$ cat src/rtl/eth_tx_arbiter_if.sv
// eth_tx_arbiter_if: one AXI-Stream channel (data, last, valid, ready) with
// master (source) and slave (sink) views.
interface eth_tx_arbiter_if #(
  parameter int DW = 512
) ();
  logic [DW-1:0] tdata;
  logic          tlast;
  logic          tvalid;
  logic          tready;

  modport master (output tdata, output tlast, output tvalid, input  tready);
  modport slave  (input  tdata, input  tlast, input  tvalid, output tready);
endinterface

$ cat src/rtl/eth_tx_arbiter.sv
// eth_tx_arbiter: packet-boundary round-robin arbiter merging the host transmit and
// loopback AXI-Stream sources into one registered TX stream. Optional macro: ETH_TX_ARB_PKT_COUNT_EN.
module eth_tx_arbiter #(
  parameter int DW = 512
) (
  input  logic             clk,
  input  logic             resetn,
  eth_tx_arbiter_if.slave  axis_xmit,
  eth_tx_arbiter_if.slave  axis_loop,
  eth_tx_arbiter_if.master axis_out,
  output logic             active_port,
  output logic             busy,
  output logic [31:0]      xmit_pkt_count,
  output logic [31:0]      loop_pkt_count
);

  // Encoding chosen so busy and active_port are the state flop bits themselves.
  typedef enum logic [1:0] {
    IDLE       = 2'b00,
    GRANT_XMIT = 2'b10,
    GRANT_LOOP = 2'b11
  } state_t;

  state_t        state_r, state_s;
  logic          last_grant_r, last_grant_s;
  logic          out_valid_r, out_last_r;
  logic [DW-1:0] out_data_r;
  logic          out_free_s;
  logic          xmit_ready_s, loop_ready_s;
  logic          xmit_acc_s, loop_acc_s;
  logic          load_s, load_last_s;
  logic [DW-1:0] load_data_s;

  assign out_free_s = !out_valid_r || axis_out.tready;
  assign xmit_acc_s = xmit_ready_s && axis_xmit.tvalid;
  assign loop_acc_s = loop_ready_s && axis_loop.tvalid;
  assign load_s     = xmit_acc_s || loop_acc_s;

  // State and last-grant registers; last_grant resets to loop so xmit wins the first tie
  always_ff @(posedge clk or negedge resetn) begin
    if (!resetn) begin
      state_r      <= IDLE;
      last_grant_r <= 1'b1;
    end else begin
      state_r      <= state_s;
      last_grant_r <= last_grant_s;
    end
  end

  // Arbitration in IDLE, grant release on an accepted tlast, input ready generation
  always_comb begin
    state_s      = state_r;
    last_grant_s = last_grant_r;
    xmit_ready_s = 1'b0;
    loop_ready_s = 1'b0;
    case (state_r)
      IDLE: begin
        if (axis_xmit.tvalid && (!axis_loop.tvalid || last_grant_r)) begin
          state_s      = GRANT_XMIT;
          last_grant_s = 1'b0;
        end else if (axis_loop.tvalid) begin
          state_s      = GRANT_LOOP;
          last_grant_s = 1'b1;
        end else begin
          state_s      = IDLE;
        end
      end
      GRANT_XMIT: begin
        xmit_ready_s = out_free_s;
        if (out_free_s && axis_xmit.tvalid && axis_xmit.tlast) begin
          state_s = IDLE;
        end else begin
          state_s = GRANT_XMIT;
        end
      end
      GRANT_LOOP: begin
        loop_ready_s = out_free_s;
        if (out_free_s && axis_loop.tvalid && axis_loop.tlast) begin
          state_s = IDLE;
        end else begin
          state_s = GRANT_LOOP;
        end
      end
      default: begin
        state_s = IDLE;
      end
    endcase
  end

  // Source mux feeding the output register
  always_comb begin
    if (loop_acc_s) begin
      load_data_s = axis_loop.tdata;
      load_last_s = axis_loop.tlast;
    end else begin
      load_data_s = axis_xmit.tdata;
      load_last_s = axis_xmit.tlast;
    end
  end

  // One-beat output register: load on accept, drop valid once consumed
  always_ff @(posedge clk or negedge resetn) begin
    if (!resetn) begin
      out_valid_r <= 1'b0;
      out_data_r  <= {DW{1'b0}};
      out_last_r  <= 1'b0;
    end else if (load_s) begin
      out_valid_r <= 1'b1;
      out_data_r  <= load_data_s;
      out_last_r  <= load_last_s;
    end else if (axis_out.tready) begin
      out_valid_r <= 1'b0;
    end
  end

  assign axis_xmit.tready = xmit_ready_s;
  assign axis_loop.tready = loop_ready_s;
  assign axis_out.tvalid  = out_valid_r;
  assign axis_out.tdata   = out_data_r;
  assign axis_out.tlast   = out_last_r;
  assign busy             = state_r[1];
  assign active_port      = state_r[0];

`ifdef ETH_TX_ARB_PKT_COUNT_EN
  logic [31:0] xmit_cnt_r, loop_cnt_r;

  // Per-port packet counters, bumped on each accepted tlast, free-running wrap
  always_ff @(posedge clk or negedge resetn) begin
    if (!resetn) begin
      xmit_cnt_r <= 32'd0;
      loop_cnt_r <= 32'd0;
    end else begin
      if (xmit_acc_s && axis_xmit.tlast) begin
        xmit_cnt_r <= xmit_cnt_r + 32'd1;
      end
      if (loop_acc_s && axis_loop.tlast) begin
        loop_cnt_r <= loop_cnt_r + 32'd1;
      end
    end
  end

  assign xmit_pkt_count = xmit_cnt_r;
  assign loop_pkt_count = loop_cnt_r;
`else
  assign xmit_pkt_count = 32'd0;
  assign loop_pkt_count = 32'd0;
`endif

endmodule

$ cat src/flat_wrapper.sv
// flat-port wrapper written by rule: the top's interface ports become plain ports
module eth_tx_arbiter_flat 
#(
  parameter int DW = 512
)
  (clk, resetn, active_port, busy, xmit_pkt_count, loop_pkt_count, axis_xmit_tdata, axis_xmit_tlast, axis_xmit_tvalid, axis_xmit_tready, axis_loop_tdata, axis_loop_tlast, axis_loop_tvalid, axis_loop_tready, axis_out_tdata, axis_out_tlast, axis_out_tvalid, axis_out_tready);
  eth_tx_arbiter_if #(.DW(DW)) axis_xmit_i ();
  eth_tx_arbiter_if #(.DW(DW)) axis_loop_i ();
  eth_tx_arbiter_if #(.DW(DW)) axis_out_i ();
  input  logic clk;
  input  logic resetn;
  output logic active_port;
  output logic busy;
  output logic [31:0] xmit_pkt_count;
  output logic [31:0] loop_pkt_count;
  input wire logic [$bits(axis_xmit_i.tdata)-1:0] axis_xmit_tdata;
  input wire logic [$bits(axis_xmit_i.tlast)-1:0] axis_xmit_tlast;
  input wire logic [$bits(axis_xmit_i.tvalid)-1:0] axis_xmit_tvalid;
  output wire logic [$bits(axis_xmit_i.tready)-1:0] axis_xmit_tready;
  input wire logic [$bits(axis_loop_i.tdata)-1:0] axis_loop_tdata;
  input wire logic [$bits(axis_loop_i.tlast)-1:0] axis_loop_tlast;
  input wire logic [$bits(axis_loop_i.tvalid)-1:0] axis_loop_tvalid;
  output wire logic [$bits(axis_loop_i.tready)-1:0] axis_loop_tready;
  output wire logic [$bits(axis_out_i.tdata)-1:0] axis_out_tdata;
  output wire logic [$bits(axis_out_i.tlast)-1:0] axis_out_tlast;
  output wire logic [$bits(axis_out_i.tvalid)-1:0] axis_out_tvalid;
  input wire logic [$bits(axis_out_i.tready)-1:0] axis_out_tready;
  assign axis_xmit_i.tdata = axis_xmit_tdata;
  assign axis_xmit_i.tlast = axis_xmit_tlast;
  assign axis_xmit_i.tvalid = axis_xmit_tvalid;
  assign axis_xmit_tready = axis_xmit_i.tready;
  assign axis_loop_i.tdata = axis_loop_tdata;
  assign axis_loop_i.tlast = axis_loop_tlast;
  assign axis_loop_i.tvalid = axis_loop_tvalid;
  assign axis_loop_tready = axis_loop_i.tready;
  assign axis_out_tdata = axis_out_i.tdata;
  assign axis_out_tlast = axis_out_i.tlast;
  assign axis_out_tvalid = axis_out_i.tvalid;
  assign axis_out_i.tready = axis_out_tready;
  eth_tx_arbiter #(.DW(DW)) u_core (.clk(clk), .resetn(resetn), .axis_xmit(axis_xmit_i), .axis_loop(axis_loop_i), .axis_out(axis_out_i), .active_port(active_port), .busy(busy), .xmit_pkt_count(xmit_pkt_count), .loop_pkt_count(loop_pkt_count));
endmodule
$ cat config.mk
export PLATFORM = asap7
export DESIGN_NAME = eth_tx_arbiter_flat
export DESIGN_NICKNAME = d
export VERILOG_FILES = /design/src/rtl/eth_tx_arbiter_if.sv /design/src/rtl/eth_tx_arbiter.sv /design/src/flat_wrapper.sv
export SDC_FILE = /design/constraint.sdc
export NUM_CORES = 1
export LEC_CHECK = 0
export BUFFER_PORTS_ARGS = -buffer_cell BUFx2_ASAP7_75t_R
export CORE_AREA = 1.2 1.2 53.3 53.5
export CORNER = BC
export DETAILED_ROUTE_END_ITERATION = 16
export DIE_AREA = 0 0 54.5 54.7
export PLACE_DENSITY = 0.4
export SKIP_CTS_REPAIR_TIMING = 1
export SLEW_MARGIN = 5
export SYNTH_ARGS = -nofsm -noshare
export SYNTH_HDL_FRONTEND = slang
export SYNTH_SLANG_ARGS = --single-unit
export TNS_END_PERCENT = 1
$ cat constraint.sdc
# times in ps, capacitances in fF
create_clock -name clk -period 530 [get_ports clk]
set_input_delay 26.5 -clock clk [delete_from_list [all_inputs] [get_ports clk]]
set_output_delay 26.5 -clock clk [all_outputs]
set_load 1 [all_outputs]
==> impl_summary.md, run 1 <==
Status
The run finished, with violations left. The final reports fail on hold timing.

Timing
The number of max-slew violations in the final report is 0. The setup TNS is 0 ps. The final count of hold timing violations came to slightly above 500.

The transition at the pin with the smallest max-transition slack is 316 ps. Dividing the final minimum period by the clock period gives 73.1%. Based on the critical path, the design can be clocked at up to 2580 MHz. The final hold slack is -31.1 ps. Headroom to the max-slew limit came out at 1.28%. The final setup violation count is 0. The setup clock skew after layout is 8.11 ps.

Setup repair after global routing left no endpoint under its margin. The final critical-path required period is 387 ps.

CTS
The maximum level of the CTS H-tree is 2. The maximum buffer depth of the clock tree is 3. The cell sitting at the root of the clock tree is a BUFx16f_ASAP7_75t_R. The number of sinks on the clock net is 517. The CTS tree is built. The TritonCTS buffer count is 34. The later pin in the worst-skew pair is clocked with a latency of roughly 73 ps. The clock transition at the register clock pins on the worst setup and hold paths after CTS is between 10 and 15 ps.

Setup path
The critical path goes through INVx2 -> OAI21x1 -> BUFx6f -> BUFx6f -> AOI211x1 -> BUFx2 -> AOI22x1 -> BUFx2. Together, buffers and inverters on the worst path number 5. STA puts the critical path data required time at 599 ps. In this run the worst path has a maximum fanout of 70. The beginning of the worst register-to-register path is u_core.state_r[1]. The critical path endpoint category is a flop. Tracing the worst setup path back leads to its startpoint at u_core.state_r[1]. Broken down by cell family, the worst path's largest delay share belongs to buffers and inverters. The type of element launching the critical path is a flop. In this design, the stage delay of the slowest critical-path cell is 59 ps. The path type of the worst setup path is reg2reg. The critical path data arrival time is 456 ps.

The standard cell with the maximum stage delay on the critical path is DFFASRHQNx1_ASAP7_75t_R.

Logic synthesis
Summed over its instances, the top area cell type makes up 42.1% of the synthesized netlist area. For this run, the leading register cell type out of synthesis is DFFASRHQNx1_ASAP7_75t_R. For this run, the register share of the synthesized area comes to 42.1%. In the post-synthesis netlist, the biggest area contributors are DFFASRHQNx1_ASAP7_75t_R, AOI211x1_ASAP7_75t_R, AOI22x1_ASAP7_75t_R, NAND2x1_ASAP7_75t_R, INVx1_ASAP7_75t_R.

The biggest area contributor in the post-synthesis netlist is DFFASRHQNx1_ASAP7_75t_R. The number of distinct standard cells referenced by the synthesized netlist is 23. Each instance of the synthesized netlist takes up on average 0.158 µm². The summed instance area of the synthesized netlist is 466 µm². The gate count of the mapped netlist is 2945. The count of yosys warnings during synthesis is 1. The synthesized design contains roughly 520 register bits. The fraction of registers with async set or reset after synthesis is 100%. The commonest cells after synthesis are DFFASRHQNx1_ASAP7_75t_R, NAND2x1_ASAP7_75t_R, INVx1_ASAP7_75t_R.

Placement
Counting tap cells, the placed design contains a total of ~5.4k instances. The global placement routability congestion is 0.615. Summing all placed instances gives a cell area of about 600 µm². The HPWL after detailed placement is 21300 µm. The count of input and output buffers is 1548.

Global routing
The via count of the first global-routing pass is 36.4k. The residual overflow from global routing is 0. The total routing resource utilization after global routing is 9.88%. In the global route stage, M4 resource usage came out at 6.53%. The first global-routing pass estimated 32900 µm of wire. In this run the most used layer during global routing was M2.

The pin count of the biggest net entering global routing is 76. Global routing used 16.8% of the available M3 tracks. The global-route M2 utilization is about a fifth.

Power and ir drop
The net switching power is about 4.6 mW. For this design the ratio of total power to cell area is roughly 16000 nW/µm². The reported leakage power is 318 nW. The worst ir drop on vdd is about 0.0042 V. Of the total power, the share spent switching nets is a little over two fifths. The design draws 11.1 mW. Internal power comes to between 6 and 7 mW. The sequential power share is ~30%. Combinational logic burns 55.4% of the power. The proportion of power drawn by the clock network is 15.1%.

Job
The max-capacitance violation count is 0.

Cells and area
Cells with a size suffix above 1 make up 47.2% of the layout. In the final design database the tool counted 6997 nets. The final instance area is 698 µm². The fill cell total of the finished layout is around 13k. The relative area change from synthesis to final layout is 49.8%. The count of cells in the finished layout, fillers not included, comes to 6573. The repair_antennas step left the layout with diodes totalling 0. Registers take approximately 200 µm². In the final layout, the multi-input gates occupy approximately 210 µm².

Drt
After detailed routing, the number of remaining DRC violations is 0. The first-pass detailed-route iteration total is 6. The first-iteration detailed-routing DRC count is between 600 and 700.

The total wire length is roughly 26000 µm. The post-detailed-route wirelength per cell is roughly 4 µm. Dividing the detail-routed via count by the number of cells gives 7.00. The count of nets left with antenna violations once routing finished came out at 0. The total number of vias is approximately 46k.

Min path
The startpoint of the tightest hold check path is axis_xmit_tdata[271]. The tightest min-delay check is of the in2reg type.

Die
The core area is 2710 µm². The y dimension of the die is 54.7 µm. The number of top-level pins is 1613.

From left edge to right edge, the die measures 54.5 µm. The total die area is roughly 3000 µm². The number of standard-cell rows in the floorplan is between 150 and 200. The initial utilization of the core area, before any placement, comes to 17.2%.
## final timing paths
path,cells past startpoint,endpoint,slack (ps)
max in group asynchronous,5,u_core.axis_out.tdata[68],407
setup / recovery,8,u_core.axis_out.tdata[346],143
hold reg to reg,1,u_core.axis_out.tdata[3],38
setup reg to reg,8,u_core.axis_out.tdata[346],143
hold / removal,3,u_core.axis_out.tdata[271],-31
min in group asynchronous,4,u_core.axis_out.tdata[123],4
## final cells by class
| cell class | instances | area share, % |
|---|---|---|
| Timing Repair Buffer | 2755 | 29.4 |
| Clock inverter | 7 | 0.119 |
| Tap cell | 581 | 2.43 |
| Tie cell | 581 | 3.64 |
| Clock buffer | 55 | 2.69 |
| Multi-Input combinational cell | 1560 | 30.4 |
| Sequential cell | 517 | 28.1 |
| Inverter | 517 | 3.25 |
## tightest hold or removal path, cell delays in order
cell                 delay [ps]
BUFx2_ASAP7_75t_R            12
NAND2x1_ASAP7_75t_R           9
AOI22x1_ASAP7_75t_R           8
## per-stage QoR
step           hold slack, ps  utilization [%]  setup WS (ps)
2_1_floorplan           0.708                -            328
3_3_place_gp             29.7             22.0            216
3_5_place_dp             31.7             22.0            218
4_1_cts                 -64.3             22.7            196
5_1_grt                 -34.9             25.7            152
6_report                -31.1             25.7            143
## flip-flops by register name (all words and copies together) (netlist names)
name                    count
u_core.last_grant_r         1
u_core.axis_out.tdata     512
u_core.axis_out.tlast       1
u_core.axis_out.tvalid      1
u_core.state_r              2
## per-layer routing
metal / wire [µm] / share of wire, %
M2: 9180 / 35
M3: 11100 / 42
M4: 3610 / 14
M5: 2510 / 9.5
M6: 13 / 0.049
M7: 5 / 0.019
## power groups by stage
stage | Combinational, mW | Clock [mW] | Sequential (mW)
global placement | 5.23 | 0 | 3.29
floorplan | 3.75 | 0 | 3.21
detailed placement | 5.23 | 0 | 3.30
CTS | 5.25 | 1.70 | 3.26
global route | 6.45 | 1.75 | 3.31
finish | 6.14 | 1.68 | 3.27
## logic make-up (layout without fill, tap and decap cells)
| group | Yosys count | in the layout | share of synthesized area, % |
|---|---|---|---|
| buffers and inverters | 866 | 3334 | 12.5 |
| AO/OA/AOI/OAI | 1034 | 1034 | 35.5 |
| other | 2 | 581 | 0.0188 |
| flip-flops | 517 | 517 | 42.1 |
| AND/OR/NAND/NOR | 526 | 526 | 9.88 |
## cell usage in the layout, fill, tap and decap left out
master,instances
AND2x2_ASAP7_75t_R,1
AND2x6_ASAP7_75t_R,1
AND3x1_ASAP7_75t_R,1
AO21x1_ASAP7_75t_R,1
AOI211x1_ASAP7_75t_R,514
AOI21x1_ASAP7_75t_R,1
AOI22x1_ASAP7_75t_R,513
BUFx12_ASAP7_75t_R,7
BUFx16f_ASAP7_75t_R,8
BUFx2_ASAP7_75t_R,2650
BUFx24_ASAP7_75t_R,32
BUFx3_ASAP7_75t_R,71
BUFx6f_ASAP7_75t_R,34
BUFx8_ASAP7_75t_R,8
CKINVDCx5p33_ASAP7_75t_R,1
DFFASRHQNx1_ASAP7_75t_R,517
INVx1_ASAP7_75t_R,515
INVx2_ASAP7_75t_R,2
INVx3_ASAP7_75t_R,1
INVx4_ASAP7_75t_R,5
NAND2x1_ASAP7_75t_R,516
NAND2x2_ASAP7_75t_R,1
NOR2x1_ASAP7_75t_R,3
OA211x2_ASAP7_75t_R,1
OA21x2_ASAP7_75t_R,1
OA22x2_ASAP7_75t_R,1
OAI21x1_ASAP7_75t_R,2
OR2x2_ASAP7_75t_R,1
OR2x6_ASAP7_75t_R,1
OR3x1_ASAP7_75t_R,1
TIEHIx1_ASAP7_75t_R,517
TIELOx1_ASAP7_75t_R,64
No activity file was read; power rests on OpenSTA's default activity.
==> inputs of run 2 (changes only) <==
--- a/config.mk
+++ b/config.mk
@@ -6,10 +6,10 @@
 export NUM_CORES = 1
 export LEC_CHECK = 0
 export BUFFER_PORTS_ARGS = -buffer_cell BUFx2_ASAP7_75t_R
-export CORE_AREA = 1.2 1.2 53.3 53.5
+export CORE_AREA = 1.2 1.2 54.5 54.7
 export CORNER = BC
 export DETAILED_ROUTE_END_ITERATION = 16
-export DIE_AREA = 0 0 54.5 54.7
+export DIE_AREA = 0 0 55.7 55.9
 export PLACE_DENSITY = 0.4
 export SKIP_CTS_REPAIR_TIMING = 1
 export SLEW_MARGIN = 5
==> constraint.sdc (replaced) <==
# times in ps, capacitances in fF
create_clock -name clk -period 340 [get_ports clk]
set_input_delay 17 -clock clk [delete_from_list [all_inputs] [get_ports clk]]
set_output_delay 17 -clock clk [all_outputs]
set_load 1 [all_outputs]
==> impl_summary.md, run 2 (synthesis results as in run 1) <==
Drt
The post-detailed-route wirelength per cell is 4.03 µm (was 4.01 µm). The detailed-routed wire length on M4 was 3590 µm (was 3610 µm). The first-iteration detailed-routing DRC count is 603 (was 640).

The antenna violation net count after detailed routing was 0 (unchanged). The first-pass detailed-route iteration total is 4 (was 6). The via-per-instance ratio came to 6.91 (was 7.00). The total number of vias is 46.3k (was 46.0k).

The M2 wire length is 9260 µm (was 9180 µm). The total wire length is 27000 µm (was 26400 µm). The amount of wire on M3 after detailed routing is 11700 µm (was 11100 µm). The DRC violation count after routing was 0 (unchanged).

Setup path
The highest fanout seen on the critical path is 61 (was 70). The path type of the worst setup path is reg2out (was reg2reg). The worst flop-to-flop path endpoint is u_core.axis_out.tdata[232] (was u_core.axis_out.tdata[346]).

The critical path endpoint category is a primary output (was flop). The beginning of the worst register-to-register path is u_core.state_r[1] (unchanged). The critical path data arrival time is 302 ps (was 456 ps). The required time of the critical path is 323 ps (was 599 ps).

The worst reg-to-reg path cell count came to 8 (unchanged). The setup slack of the most critical reg-to-reg path is 22 ps (was 143 ps). The type of element launching the critical path is a flop (unchanged).

Timing
The setup TNS is 0 ps (unchanged). The final count of hold timing violations was 517 (was 516). The final critical-path required period is 319 ps. The fraction of the cycle the final worst path needs is between 90 and 100%.

Setup repair after global routing missed its margin: no (unchanged). The achievable clock frequency is ~3100 MHz. The number of max-slew violations in the final report was 0 (unchanged). The setup clock skew after layout came to 9.03 ps (was 8.11 ps).

The final setup violation count is 0 (unchanged). The final hold slack is -38.2 ps (was -31.1 ps). The worst slew margin relative to its limit is 29.5% (was 1.28%). The transition at the pin with the smallest max-transition slack is 226 ps (was 316 ps).

Min path
The startpoint of the tightest hold check path is axis_loop_tdata[474] (was axis_xmit_tdata[271]). The number of cells on the worst hold path is 3 (unchanged). The end point of the most critical hold path is u_core.axis_out.tdata[474] (was u_core.axis_out.tdata[271]).

The class of the most critical hold timing path is in2reg (unchanged).

CTS
The CTS tree is built (unchanged). The cell at the root of the clock tree is BUFx16f_ASAP7_75t_R (unchanged). The clock transition at the register clock pins on the worst setup and hold paths after CTS was 13 ps (was 14 ps).

The TritonCTS buffer count came to 36 (was 34). The maximum level of the CTS H-tree is 2 (unchanged). The clock latency at the later pin of the worst-skew pair came to 72 ps (was 73 ps). The maximum buffer depth of the clock tree came to 3 (unchanged).

The number of sinks on the clock net is 517 (unchanged).

Power and ir drop
The power density over cell area is 24500 nW/µm² (was 15900 nW/µm²). The worst ir drop on vdd is 0.00919 V (was 0.00422 V). The reported leakage power was 331 nW (was 318 nW). The total power of the final layout is 17.4 mW (was 11.1 mW).

Job
The max-capacitance violation count is 0 (unchanged).

Cells and area
The number of flip-flops in the largest register is 512 (unchanged). The share of layout cells above drive strength 1 is 48.1% (was 47.2%). The area of the multi-input gates was 212 µm² (unchanged). The fill cell total of the finished layout is 13.3k (was 12.9k). The register area is 196 µm² (unchanged). The number of cells in the finished layout apart from fillers was 6693 (was 6573).

The count of antenna diodes in the layout was 0 (unchanged). Top library cells by usage in the layout, fill and taps aside: BUFx2_ASAP7_75t_R, DFFASRHQNx1_ASAP7_75t_R, TIEHIx1_ASAP7_75t_R (unchanged). The number of nets in the layout is 7105 (was 6997). The most common cell after layout, fill and taps aside is BUFx2_ASAP7_75t_R (unchanged). The relative area change from synthesis to final layout is 52.2% (was 49.8%).

Global routing
The residual overflow from global routing came to 0 (unchanged). The pin count of the biggest net entering global routing is 62 (was 76). The via count of the first global-routing pass was 37.0k (was 36.4k). The total routing resource utilization after global routing is 9.75% (was 9.88%). The wire length of the first global-routing pass is 33900 µm (was 32900 µm).

Placement
The detailed placement HPWL is 22300 µm (was 21300 µm). The count of input and output buffers was 1548 (unchanged). The number of cells after detailed placement was 5510 (was 5409). The global placement routability congestion came to 0.612 (was 0.615).

Die
The total die area is 3110 µm² (was 2980 µm²). The y dimension of the die is 55.9 µm (was 54.7 µm). The starting utilization of the core area came to 16.4% (was 17.2%). The number of standard-cell rows in the floorplan was 197 (was 193). The core area is 2830 µm² (was 2710 µm²). The number of top-level pins was 1613 (unchanged).

The x dimension of the die is 55.7 µm (was 54.5 µm).

Status
Violations in the final reports: hold timing (unchanged). Run status: finished, violations left (unchanged).
run 2: cell types whose count changed in the layout (fill, tap and decap cells not counted), sizes merged:
| cell | delta |
|---|---|
| INV | +3 |
| BUF | +105 |
run 2: area by class of cell:
cell class                      count  share of cell area [%]
Sequential cell                   517                    27.7
Multi-Input combinational cell   1560                    29.9
Clock inverter                     10                   0.154
Timing Repair Buffer             2861                    30.5
Tap cell                          593                    2.44
Inverter                          517                    3.20
Clock buffer                       54                    2.58
Tie cell                          581                    3.59
run 2: metrics by stage:
| step | instance area [µm²] | worst slack (ps) | utilization [%] |
|---|---|---|---|
| final | 709 | 21.1 | 25.0 |
| after global routing | 709 | 7.32 | 25.0 |
| after CTS | 627 | 1.51 | 22.1 |
| after detailed placement | 608 | 66.9 | 21.5 |
| after global placement | 608 | 72.7 | 21.5 |
| after floorplan | 491 | 138 | - |
run 2: worst max-delay path: stages (launching register included):
cell and delay [ps]:
DFFASRHQNx1_ASAP7_75t_R 58, INVx2_ASAP7_75t_R 13, OAI21x1_ASAP7_75t_R 13, BUFx24_ASAP7_75t_R 28, BUFx3_ASAP7_75t_R 51, NOR2x1_ASAP7_75t_R 20
BUFx2_ASAP7_75t_R 20
run 2: worst max-delay path by stage:
stage	from	end	slack (ps)	cells past startpoint
2_1_floorplan	u_core.axis_out.tvalid	u_core.axis_out.tdata[484]	138	7
3_3_place_gp	u_core.state_r[1]	u_core.axis_out.tdata[91]	73	6
3_5_place_dp	u_core.state_r[1]	u_core.axis_out.tdata[91]	67	6
4_1_cts	u_core.state_r[1]	axis_loop_tready	2	6
5_1_grt	u_core.state_r[1]	axis_xmit_tready	7	6
6_report	u_core.state_r[1]	axis_xmit_tready	21	6
run 2: power by group:
group / internal [mW] / switching (mW) / leakage [nW]
clock: 1.61 / 0.983 / 19.3
sequential: 4.15 / 0.967 / 63.6
combinational: 4.29 / 5.38 / 248
run 2: metal layers:
layer	GRT usage, %	vias up
M3	17.5	3514
M5	5.47	10
M6	0	2
M4	6.18	1079
M1	-	15700
M7	0	-
M2	19.4	25900
==> inputs of run 3 (changes only) <==
--- a/config.mk
+++ b/config.mk
@@ -8,6 +8,7 @@
 export BUFFER_PORTS_ARGS = -buffer_cell BUFx2_ASAP7_75t_R
 export CORE_AREA = 1.2 1.2 54.5 54.7
 export CORNER = BC
+export CTS_BUF_LIST = BUFx16f_ASAP7_75t_R
 export DETAILED_ROUTE_END_ITERATION = 16
 export DIE_AREA = 0 0 55.7 55.9
 export PLACE_DENSITY = 0.4
==> impl_summary.md, run 3 (synthesis results as in run 1) <==
Status
Run status: finished, violations left (unchanged). Violations in the final reports: hold timing (unchanged).

Die
The x dimension of the die is 55.7 µm (unchanged). The number of standard-cell rows in the floorplan is 197 (unchanged). The core area is 2830 µm² (unchanged).

The number of top-level pins is 1613 (unchanged). The starting utilization of the core area is 16.4% (unchanged). The total die area is 3110 µm² (unchanged). The y dimension of the die is 55.9 µm (unchanged).

Setup path
The critical path endpoint category is a flop (was primary output). The path type of the worst setup path is reg2reg (was reg2out). The required time of the critical path was 402 ps (was 323 ps). The critical path data arrival time came to 381 ps (was 302 ps).

The type of element launching the critical path is a flop (unchanged). The highest fanout seen on the critical path is 61 (unchanged).

Job
The max-capacitance violation count came to 0 (unchanged).

Drt
The first-iteration detailed-routing DRC count is 716 (was 603). The M2 wire length came to 9340 µm (was 9260 µm). The total number of vias was 46.3k (about the same). The total wire length is 27000 µm (about the same).

The detailed-routed wire length on M4 is 3530 µm (was 3590 µm). The post-detailed-route wirelength per cell is 4.04 µm (was 4.03 µm). The via-per-instance ratio is 6.91 (about the same). The first-pass detailed-route iteration total is 4 (unchanged). The amount of wire on M3 after detailed routing is 11700 µm (about the same). The DRC violation count after routing is 0 (unchanged). The antenna violation net count after detailed routing is 0 (unchanged).

Cells and area
The fill cell total of the finished layout is 13.3k (about the same). The share of layout cells above drive strength 1 is 48.0% (was 48.1%). The count of antenna diodes in the layout came to 0 (unchanged). The number of nets in the layout came to 7104 (was 7105).

The relative area change from synthesis to final layout is 51.0% (was 52.2%). The final instance area is 703 µm² (was 709 µm²). The number of flip-flops in the largest register is 512 (unchanged). The most common cell after layout, fill and taps aside is BUFx2_ASAP7_75t_R (unchanged).

The register area is 196 µm² (unchanged). Top library cells by usage in the layout, fill and taps aside: BUFx2_ASAP7_75t_R, INVx1_ASAP7_75t_R, DFFASRHQNx1_ASAP7_75t_R, TIEHIx1_ASAP7_75t_R, NAND2x1_ASAP7_75t_R (was BUFx2_ASAP7_75t_R, DFFASRHQNx1_ASAP7_75t_R, TIEHIx1_ASAP7_75t_R). The area of the multi-input gates was 212 µm² (unchanged).

Power and ir drop
The net switching power is 7.33 mW (about the same). The sequential power share is 30.5% (was 29.4%). The worst ir drop on vdd is 0.00734 V (was 0.00919 V). The power density over cell area was 23800 nW/µm² (was 24500 nW/µm²).

The proportion of power drawn by the clock network came to 12.0% (was 14.9%). The relative contribution of combinational cells to total power was 57.5% (was 55.6%). The reported leakage power was 325 nW (was 331 nW). The switching part of the total power came to 43.7% (was 42.2%).

The internal power of the cells is 9.44 mW (was 10.0 mW).

Timing
The final count of hold timing violations is 517 (unchanged). The setup clock skew after layout is 8.80 ps (was 9.03 ps). The setup TNS is 0 ps (unchanged). The transition at the pin with the smallest max-transition slack was 231 ps (was 226 ps).

The achievable clock frequency was 3140 MHz (about the same). The worst slew margin relative to its limit was 27.8% (was 29.5%). Setup repair after global routing missed its margin: no (unchanged). The final critical-path required period is 318 ps (was 319 ps). The final setup violation count was 0 (unchanged).

The final hold slack is -34.2 ps (was -38.2 ps). The number of max-slew violations in the final report came to 0 (unchanged). The fraction of the cycle the final worst path needs is 93.7% (was 93.8%).

CTS
The CTS tree is built (unchanged). The clock transition at the register clock pins on the worst setup and hold paths after CTS is 15 ps (was 13 ps). The clock latency at the later pin of the worst-skew pair was 69 ps (was 72 ps).

The maximum level of the CTS H-tree is 2 (unchanged). The cell at the root of the clock tree is BUFx16f_ASAP7_75t_R (unchanged). The number of sinks on the clock net was 517 (unchanged). The maximum buffer depth of the clock tree is 3 (unchanged).

The TritonCTS buffer count is 36 (unchanged).

Global routing
The via count of the first global-routing pass is 37.0k (about the same). The pin count of the biggest net entering global routing is 62 (unchanged). The total routing resource utilization after global routing is 9.75% (about the same). The wire length of the first global-routing pass is 33900 µm (about the same). The residual overflow from global routing came to 0 (unchanged).

Min path
The class of the most critical hold timing path is in2reg (unchanged).

Placement
The cell area reported after detailed placement is 608 µm² (unchanged). The detailed placement HPWL was 22300 µm (unchanged). The global placement routability congestion is 0.612 (unchanged). The count of input and output buffers came to 1548 (unchanged).
run 3: changes by cell type in the layout (fill, tap and decap cells not counted):
| cell | previous run | this run |
|---|---|---|
| BUFx24_ASAP7_75t_R | 34 | 2 |
| INVx1_ASAP7_75t_R | 515 | 522 |
| BUFx16f_ASAP7_75t_R | 5 | 37 |
| BUFx2_ASAP7_75t_R | 2673 | 2665 |
| BUFx12_ASAP7_75t_R | 7 | 0 |
| INVx2_ASAP7_75t_R | 2 | 11 |
| INVx3_ASAP7_75t_R | 5 | 3 |
| INVx5_ASAP7_75t_R | 4 | 3 |
| BUFx8_ASAP7_75t_R | 4 | 1 |
| INVx4_ASAP7_75t_R | 0 | 2 |
run 3: worst max-delay path, cell delays in order (launching register included):
cell                     delay (ps)
DFFASRHQNx1_ASAP7_75t_R          58
INVx2_ASAP7_75t_R                15
OAI21x1_ASAP7_75t_R              17
BUFx24_ASAP7_75t_R               27
BUFx3_ASAP7_75t_R                60
AOI211x1_ASAP7_75t_R             16
BUFx2_ASAP7_75t_R                18
AOI22x1_ASAP7_75t_R               8
BUFx2_ASAP7_75t_R                17
run 3: per-stage QoR:
stage	worst slack [ps]	hold slack [ps]	std cells	power, mW	util, %
after floorplan	138	-8.79	3524	10.8	-
after global placement	72.7	30.7	5510	13.4	21.5
after detailed placement	66.9	30.9	5510	13.5	21.5
after CTS	5.20	-62.4	5572	15.5	21.9
after global routing	11.2	-41.5	6690	17.4	24.8
final	21.5	-34.2	6690	16.8	24.8
run 3: worst paths after layout:
| kind | start | to | slack [ps] | depth (start not counted) |
|---|---|---|---|---|
| max | u_core.state_r[1] | u_core.axis_out.tdata[222] | 22 | 8 |
| min | axis_loop_tdata[457] | u_core.axis_out.tdata[457] | -34 | 3 |
| max reg2reg | u_core.state_r[1] | u_core.axis_out.tdata[222] | 22 | 8 |
| min reg2reg | u_core.axis_out.tdata[214] | u_core.axis_out.tdata[214] | 38 | 1 |
| max in group asynchronous | resetn | u_core.axis_out.tdata[504] | 241 | 6 |
| min in group asynchronous | resetn | u_core.last_grant_r | 12 | 4 |
run 3: final cells by class:
| cell class | count | area share [%] |
|---|---|---|
| repair buffers | 2860 | 30.7 |
| multi-input cells | 1560 | 30.1 |
| flip-flops and latches | 517 | 27.9 |
| tie cells | 581 | 3.62 |
| inverters | 517 | 3.22 |
| well taps | 593 | 2.46 |
| clock buffers | 37 | 1.69 |
| clock inverters | 25 | 0.263 |
run 3: power groups by stage:
stage / Sequential [mW] / Combinational (mW) / Clock, mW
final: 5.11 / 9.64 / 2.00
after floorplan: 5.00 / 5.85 / 0
after detailed placement: 5.15 / 8.30 / 0
after CTS: 5.10 / 8.32 / 2.03
after global routing: 5.17 / 10.1 / 2.10
after global placement: 5.15 / 8.30 / 0
run 3: metal layers:
metal  vias to the layer above  GRT usage [%]
M1                       15700              -
M6                           2              0
M3                        3531           17.4
M2                       25900           19.5
M7                           -              0
M5                          12           5.46
M4                        1076           6.15
